File: src/rtl/pipe_pkg.sv
// Shared definitions for the pipeline stage registers:
//   - pipe_state_e : occupancy state of a skid stage (encoding equals entry count)
//   - per-stage control/payload widths
//   - ID/EX control field bit offsets and the NOP (bubble) control value
package pipe_pkg;

  typedef enum logic [1:0] {
    EMPTY = 2'd0,
    BUSY  = 2'd1,
    FULL  = 2'd2
  } pipe_state_e;

  // Per-stage bundle widths
  localparam int unsigned IFID_CTRL_W  = 8;
  localparam int unsigned IFID_DATA_W  = 64;
  localparam int unsigned IDEX_CTRL_W  = 8;
  localparam int unsigned IDEX_DATA_W  = 128;
  localparam int unsigned EXMEM_CTRL_W = 8;
  localparam int unsigned EXMEM_DATA_W = 96;
  localparam int unsigned MEMWB_CTRL_W = 8;
  localparam int unsigned MEMWB_DATA_W = 72;

  // ID/EX control field bit offsets
  localparam int unsigned CTRL_REGWRITE_BIT = 0;
  localparam int unsigned CTRL_MEMTOREG_BIT = 1;
  localparam int unsigned CTRL_ALUOP_LSB    = 2;
  localparam int unsigned CTRL_ALUOP_W      = 2;
  localparam int unsigned CTRL_MEMREAD_BIT  = 4;
  localparam int unsigned CTRL_MEMWRITE_BIT = 5;
  localparam int unsigned CTRL_ALUSRC_BIT   = 6;

  // NOP control: all enables low, ALUOp = 2'b11 (bubble opcode)
  localparam logic [IDEX_CTRL_W-1:0] IDEX_CTRL_NOP = 8'h0C;

endpackage

File: src/rtl/pipe_stage_skid.sv
// Pipeline stage register with a 2-entry skid buffer (head + skid).
// Valid/ready on both sides, registered in_ready_o, synchronous flush,
// and a forced bubble control value whenever no entry is presented.
// Ports:
//   clk_i, rst_i (async active-low), flush_i
//   in_valid_i / in_ready_o / in_ctrl_i / in_data_i   : upstream side
//   out_valid_o / out_ready_i / out_ctrl_o / out_data_o : downstream side
//   occupancy_o : number of held entries (0..2)
module pipe_stage_skid
  import pipe_pkg::*;
#(
  parameter int unsigned       CTRL_W      = 8,
  parameter int unsigned       DATA_W      = 128,
  parameter logic [CTRL_W-1:0] CTRL_BUBBLE = '0
) (
  input  logic              clk_i,
  input  logic              rst_i,
  input  logic              flush_i,
  input  logic              in_valid_i,
  output logic              in_ready_o,
  input  logic [CTRL_W-1:0] in_ctrl_i,
  input  logic [DATA_W-1:0] in_data_i,
  output logic              out_valid_o,
  input  logic              out_ready_i,
  output logic [CTRL_W-1:0] out_ctrl_o,
  output logic [DATA_W-1:0] out_data_o,
  output logic [1:0]        occupancy_o
);

  pipe_state_e       state_q, state_d;

  logic [CTRL_W-1:0] head_ctrl_q, head_ctrl_d;
  logic [DATA_W-1:0] head_data_q, head_data_d;
  logic [CTRL_W-1:0] skid_ctrl_q, skid_ctrl_d;
  logic [DATA_W-1:0] skid_data_q, skid_data_d;
  logic              out_valid_q, out_valid_d;
  logic              in_ready_q,  in_ready_d;
  logic [1:0]        occ_q,       occ_d;

  logic              in_fire;
  logic              out_fire;

  assign in_fire  = in_valid_i & in_ready_q;
  assign out_fire = out_valid_q & out_ready_i;

  // State register
  always_ff @(posedge clk_i or negedge rst_i) begin
    if (!rst_i) begin
      state_q <= EMPTY;
    end else begin
      state_q <= state_d;
    end
  end

  // Next-state logic; flush overrides every transition
  always_comb begin
    state_d = state_q;
    case (state_q)
      EMPTY: if (in_fire) state_d = BUSY;
      BUSY: begin
        if (in_fire && !out_fire)      state_d = FULL;
        else if (!in_fire && out_fire) state_d = EMPTY;
      end
      FULL:    if (out_fire) state_d = BUSY;
      default: state_d = EMPTY;
    endcase
    if (flush_i) state_d = EMPTY;
  end

  // Output / datapath next values
  always_comb begin
    head_ctrl_d = head_ctrl_q;
    head_data_d = head_data_q;
    skid_ctrl_d = skid_ctrl_q;
    skid_data_d = skid_data_q;
    if (flush_i) begin
      // Payload is left as is; only the control is forced to the bubble
      head_ctrl_d = CTRL_BUBBLE;
    end else begin
      case (state_q)
        EMPTY: begin
          if (in_fire) begin
            head_ctrl_d = in_ctrl_i;
            head_data_d = in_data_i;
          end
        end
        BUSY: begin
          if (in_fire && out_fire) begin
            head_ctrl_d = in_ctrl_i;
            head_data_d = in_data_i;
          end else if (in_fire) begin
            skid_ctrl_d = in_ctrl_i;
            skid_data_d = in_data_i;
          end else if (out_fire) begin
            head_ctrl_d = CTRL_BUBBLE;
          end
        end
        FULL: begin
          if (out_fire) begin
            head_ctrl_d = skid_ctrl_q;
            head_data_d = skid_data_q;
          end
        end
        default: head_ctrl_d = CTRL_BUBBLE;
      endcase
    end
    out_valid_d = (state_d != EMPTY);
    in_ready_d  = (state_d != FULL);
    // State encoding equals the entry count
    occ_d       = 2'(state_d);
  end

  // Output and buffer registers
  always_ff @(posedge clk_i or negedge rst_i) begin
    if (!rst_i) begin
      head_ctrl_q <= CTRL_BUBBLE;
      head_data_q <= '0;
      skid_ctrl_q <= '0;
      skid_data_q <= '0;
      out_valid_q <= 1'b0;
      in_ready_q  <= 1'b1;
      occ_q       <= 2'd0;
    end else begin
      head_ctrl_q <= head_ctrl_d;
      head_data_q <= head_data_d;
      skid_ctrl_q <= skid_ctrl_d;
      skid_data_q <= skid_data_d;
      out_valid_q <= out_valid_d;
      in_ready_q  <= in_ready_d;
      occ_q       <= occ_d;
    end
  end

  assign in_ready_o  = in_ready_q;
  assign out_valid_o = out_valid_q;
  assign out_ctrl_o  = head_ctrl_q;
  assign out_data_o  = head_data_q;
  assign occupancy_o = occ_q;

endmodule

File: config.mk
export PLATFORM = ihp-sg13g2
export DESIGN_NAME = pipe_stage_skid
export DESIGN_NICKNAME = d
export VERILOG_FILES = /design/src/rtl/pipe_pkg.sv /design/src/rtl/pipe_stage_skid.sv
export SDC_FILE = /design/constraint.sdc
export NUM_CORES = 1
export LEC_CHECK = 0
export BUFFER_PORTS_ARGS = -buffer_cell sg13g2_buf_1
export CORE_UTILIZATION = 38
export DETAILED_ROUTE_END_ITERATION = 10
export PLACE_DENSITY = 0.63
export SYNTH_ARGS = -nofsm -noshare
export SYNTH_HDL_FRONTEND = slang
export SYNTH_SLANG_ARGS = --single-unit
File: constraint.sdc
create_clock -name clk_i -period 1.27 [get_ports clk_i]
set_input_delay 0.0635 -clock clk_i [delete_from_list [all_inputs] [get_ports clk_i]]
set_output_delay 0.0635 -clock clk_i [all_outputs]
set_load 0.1 [all_outputs]
==> impl_results.md, run 1 <==
* Status: finished, final reports clean
* Setup crit start kind: flop
* Largest net degree at the start of global routing at 9
* Starting DRT DRC Count at approximately 300
* Max stage delay on crit path at roughly 170 ps
* Placement Rows at between 60 and 70
* GRT Resource Usage Total at about 7.3%
* CP required at ~1500 ps
* Pleak at 2020 nW
* GR Overflow Total at 0
* Crit-path slowest cell: dfrbpq_1
* DIE HEIGHT at ~280 microns
* Vias in the first global route at 8961
* Worst setup path category: flop to flop
* Clock Root Buffer: buf_8
* Main area contributors after synthesis: dfrbpq_1 (61%), mux2_1 (33%), buf_4 (1.3%)
* Die ar. at about 76000 sq um
* DRT antenna net count at 0
* CP most frequent cell: buf_4
* First-pass GRT wire length at 65400 microns
* Initial Utilization at about two fifths
* Antenna diode count at 0
* Clk sink count at 276
* Post-synthesis cell count at a little under 800
* CP max FO at 7
* Final setup viols at 0
* Pwr dens at 1180 nW/um^2
* Most frequent cells in the layout: mux2_1 (400), buf_1 (352), dfrbpq_1 (273)
* Sequential share of the synthesized area at 61.3%
* Placed Cells at around 1200
* Relative slew slack at between 80% and 90%
* RSZ-0062 raised after global routing: true
* Post-synth top area share at around three fifths
* HP Class: input pin to flop
* Maximum capacitance violations at 0
* Number of buffers created by CTS at 44
* Worst Setup End Kind: flop
* Final nets at about 1500
* Initial antenna violation count at 0
* Max-fanout violation count at 0
* Max Clk Rate at about 830 MHz
* Tap Cells at 0
* Max-slew violations at 0
* GP Congestion at around 0.53
* Port Buffers at 280
* Crit path cell chain: nand2b_2 > nor2_2 > nand2_2 > or3_1 > buf_4 > buf_4 > buf_4 > mux2_1
* Fraction of layout cells with a size suffix above 1 at between 10% and 20%
* Worst-path clk slew at 30 ps
* Initial DRT Pass Iterations at 4
* Worst-Skew Late Latency at about 310 ps
* Measured slew at the worst slew-check pin at 480 ps
* Placeable Area at 57300 sq um
* Io pins at roughly 280
* Net Count, Synth at between 900 and 1000
* Most common cell after layout, fill and taps aside: mux2_1
* Via count at 7848
* Final Cell Area at a little under 30000 sq um
* FF+latch count, synth at roughly 280
* Final WL at between 40000 and 50000 microns
* Avg Inst Size Synth at approximately 28 sq um
* Post-DP HPWL at roughly 33000 microns
* Htree depth at 3
* WL/cell at approximately 32 microns
* Data arrival, critical path at approximately 1400 ps
* TritonCTS clock tree: built
* Ys Warns at 1
* Hold Violations, Final at 0
* Library cells used by synthesis at 25
* Peak supply drop at approximately 25000 uV
* Tmin final at roughly 1200 ps
* Final TNS setup at 0 ps
* Vias per cell at 5.80
* Synthesis-to-layout area growth at 33.5%
* Yosys top cell by area: dfrbpq_1
* Longest Clk Path Bufs at 3
* Final Skew at 10.3 ps
* Die W at roughly 280 microns
* Final core occ at between 50% and 60%
* Mapped Area at ~22000 sq um
* Post-DP Area at between 20000 and 25000 sq um
* # DRC at 0
* Layout Cells excl Fill at approximately 1400
* Period Utilization, post-route at between 90% and 100%
[power by group]
part	internal, mW	switching (mW)	total [mW]
clock network	5.08	2.53	7.62
registers	16.5	1.18	17.7
logic	2.99	6.40	9.39
[worst max-delay path: cells and delay by family (launching register included)]
kind | cells | cell delay, ps
multiplexers | 1 | 140
AND/OR/NAND/NOR | 4 | 450
flip-flops | 1 | 170
buffers and inverters | 3 | 340
[synthesized netlist by cell type]
cell type	n
nor4_2	1
a21o_1	1
o21ai_1	8
xor2_1	1
nand2b_2	1
buf_16	1
and2_1	9
nor2_2	2
or2_1	2
buf_8	10
a221oi_1	2
inv_1	2
nand2_2	1
or3_1	1
dfrbpq_1	276
a21oi_1	9
nor2_1	2
buf_4	19
nand3_1	1
buf_1	6
a22oi_1	2
nand2b_1	1
nand2_1	10
buf_2	15
mux2_1	400
[flip-flops by register name (all words and copies together), names as in the netlist]
register     flops
out_data_o     128
skid_data_q    128
out_ctrl_o       8
skid_ctrl_q      8
occupancy_o      2
in_ready_o       1
out_valid_o      1
[final timing paths]
check / start / to / slack [ps] / cells past startpoint
min in group asynchronous: rst_i / out_data_o[64] / 170 / 3
setup reg to reg: in_ready_o / skid_data_q[8] / 60 / 8
hold / removal: in_valid_i / in_ready_o / 90 / 5
max in group asynchronous: rst_i / out_data_o[42] / 730 / 4
setup / recovery: in_ready_o / skid_data_q[8] / 60 / 8
hold reg to reg: out_data_o[50] / out_data_o[50] / 310 / 1
[layout make-up]
cell class | instances | area, sq um
clock inverters | 1 | 10.9
repair buffers | 570 | 6070
inverters | 2 | 10.9
fillers | 2976 | 27800
clock buffers | 49 | 2030
flip-flops and latches | 276 | 13500
multi-input cells | 454 | 7780
[metrics by stage]
stage / hold slack, ps / power, mW / worst slack, ps
3_5_place_dp: 271 / 26.9 / -21.4
4_1_cts: 69.8 / 34.8 / 3.40
5_1_grt: 90.2 / 35.8 / -26.5
2_1_floorplan: 161 / 25.0 / 7.51
6_report: 94.2 / 34.7 / 60.9
3_3_place_gp: 268 / 26.8 / 32.9
[timing repair]
action                                  CTS  global route
gates resized for setup                   1            35
endpoints found under the setup margin    7           138
setup buffers                             0             8
cloned                                    0             0
hold buffers                            137             0
hold endpoints to repair                138             0
[cells by family after synthesis]
group / after synthesis / share of synthesized area (%)
xor gates and xnor gates: 1 / 0.0658
AOI/OAI and AO/OA: 22 / 0.987
buffers and inverters: 53 / 3.39
DFF: 276 / 61.3
and+or+nand+nor: 31 / 1.30
muxes: 400 / 32.9
[layer usage]
layer	vias to the layer above	GRT usage, %	wire, microns
Metal5	-	0	0
Metal3	44	11.6	18900
Metal1	4188	-	-
Metal2	3616	18.4	24000
Metal4	0	0.0396	233
Note: power is estimated with default switching activity, not from simulation.
==> inputs of run 2 (changes only) <==
CTS_CLUSTER_SIZE = 4   (was unset)
SETUP_SLACK_MARGIN = 0.3   (was unset)
==> impl_results.md, run 2 (synthesis results as in run 1) <==
* Status: complete, but fails checks
* Failing checks: max-fanout violations
* Pwr dens at 1260 nW/um^2 (+7.2%)
* CP required at 1540 ps (+90 ps)
* TritonCTS clock tree: built
* Final nets at 1556 (+4.5%)
* Relative slew slack at 90.1% (+9.2 points)
* Initial DRT Pass Iterations at 4 (unchanged)
* Final setup viols at 0 (unchanged)
* WL/cell at 32.9 microns (+3.2%)
* Die ar. at 76100 sq um (unchanged)
* Max-slew violations at 0 (unchanged)
* Worst setup path category: flop to flop
* Initial Utilization at 38.5% (unchanged)
* Peak supply drop at 38200 uV (+51%)
* Final core occ at 59.2% (+7.8 points)
* Reg2reg start: in_ready_o
* Placement Rows at 63 (unchanged)
* GR Overflow Total at 0 (unchanged)
* RSZ-0062 raised after global routing: true
* Post-DP Area at 25100 sq um (+0.74%)
* Measured slew at the worst slew-check pin at 249 ps (-231 ps)
* Crit path launch: in_ready_o
* Post-DP HPWL at 32200 microns (-2.0%)
* HP Class: input pin to flop
* Setup crit start kind: flop
* Longest Clk Path Bufs at 3 (unchanged)
* Most frequent cells in the layout: mux2_1 (400), dfrbpq_1 (273), buf_1 (208)
* Port Buffers at 280 (unchanged)
* Synthesis-to-layout area growth at 53.7%
* Initial antenna violation count at 0 (unchanged)
* GRT Resource Usage Total at 7.99% (+0.65 points)
* Worst-path clk slew at 20 ps (about the same)
* Final Cell Area at 33900 sq um (+15%)
* Die W at 276 microns (unchanged)
* Hold Violations, Final at 0 (unchanged)
* Maximum capacitance violations at 0 (unchanged)
* Max Clk Rate at 849 MHz (+2.7%)
* DRT antenna net count at 0 (unchanged)
* Placeable Area at 57300 sq um (unchanged)
* Most common cell after layout, fill and taps aside: mux2_1
* Vias per cell at 5.80 (about the same)
* Io pins at 281 (unchanged)
* Worst-Skew Late Latency at 390 ps (+80 ps)
* Tmin final at 1180 ps (-31.6 ps)
* Layout Cells excl Fill at 1431 (+5.8%)
* Period Utilization, post-route at 92.7% (-2.5 points)
* Largest net degree at the start of global routing at 17 (+8)
* Number of buffers created by CTS at 86 (+95%)
* Worst Setup End Kind: flop
* Vias in the first global route at 9512 (+6.1%)
* CP max FO at 8 (+1)
* # DRC at 0 (unchanged)
* Final WL at 47100 microns (+9.2%)
* Clk sink count at 276 (unchanged)
* Final TNS setup at 0 ps (unchanged)
* Starting DRT DRC Count at 257 (-16%)
* GP Congestion at 0.538 (+1.6%)
* Min-delay src: out_ready_i
* Final Skew at 8.53 ps (-1.80 ps)
* Pleak at 1890 nW (-6.3%)
* Tap Cells at 0 (unchanged)
* Antenna diode count at 0 (unchanged)
* Via count at 8303 (+5.8%)
* Data arrival, critical path at 1450 ps (+60 ps)
* First-pass GRT wire length at 70500 microns (+7.7%)
* DIE HEIGHT at 276 microns (unchanged)
* Footprint of the multi-input gates at 7790 sq um (+0.21%)
* Placed Cells at 1154 (-0.35%)
* Clock Root Buffer: buf_8
* Max-fanout violation count at 1 (+1)
* Fillers at 2583 (-13%)
* Register area at 13500 sq um (unchanged)
* Htree depth at 4 (+1)
* Fraction of layout cells with a size suffix above 1 at 25.6% (+15 points)
run 2: changes by cell type in the layout (fill, tap and decap cells not counted), sizes merged:
cell         delta
inv             -1
dlygate4sd3     +2
buf            +78
run 2: worst paths after layout:
check | to | slack (ps) | cells after the start
min in group asynchronous | skid_data_q[15] | 380 | 3
hold reg to reg | out_data_o[49] | 310 | 1
setup / recovery | skid_data_q[66] | 90 | 8
setup reg to reg | skid_data_q[66] | 90 | 8
max in group asynchronous | skid_data_q[82] | 420 | 5
hold / removal | occupancy_o[0] | 100 | 6
run 2: cell type report:
| type | instances | area share (%) |
|---|---|---|
| Multi-Input combinational cell | 454 | 23.0 |
| Clock buffer | 104 | 13.1 |
| Sequential cell | 276 | 39.9 |
| Timing Repair Buffer | 595 | 24.0 |
| Inverter | 2 | 0.0535 |
run 2: metrics by stage:
stage / hold slack [ps] / power (mW) / setup WS (ps)
after floorplan: 161 / 25.1 / 25.3
after global placement: 264 / 26.9 / 78.9
after detailed placement: 269 / 26.9 / 64.2
after CTS: 48.1 / 42.8 / 90.4
after global routing: 98.7 / 44.1 / 30.5
final: 96.4 / 42.9 / 92.5
run 2: timing repair:
action,4_1_cts,5_1_grt
hold buffers,139,0
resized for setup,252,39
endpoints found under the setup margin,413,283
endpoints found under the hold margin,274,0
setup buffers,26,8
pin swaps,6,5
gates cloned,0,0
run 2: critical path, stage by stage, from the launching register on:
cell,delay [ps]
dfrbpq_1,170
nand2b_2,110
nor2_2,80
nand2_2,70
or3_1,190
buf_8,120
buf_16,90
buf_16,80
mux2_1,130
run 2: power breakdown:
| group | internal [mW] | switching [mW] |
|---|---|---|
| Combinational | 3.72 | 6.54 |
| Sequential | 16.5 | 1.24 |
| Clock | 11.0 | 3.78 |
| Total | 31.3 | 11.6 |
run 2: routing by layer:
metal	GRT usage, %	vias up	wire length, microns
Metal5	0	-	7
Metal3	13.1	49	21300
Metal1	-	4354	-
Metal2	19.4	3898	25400
Metal4	0.0680	2	335
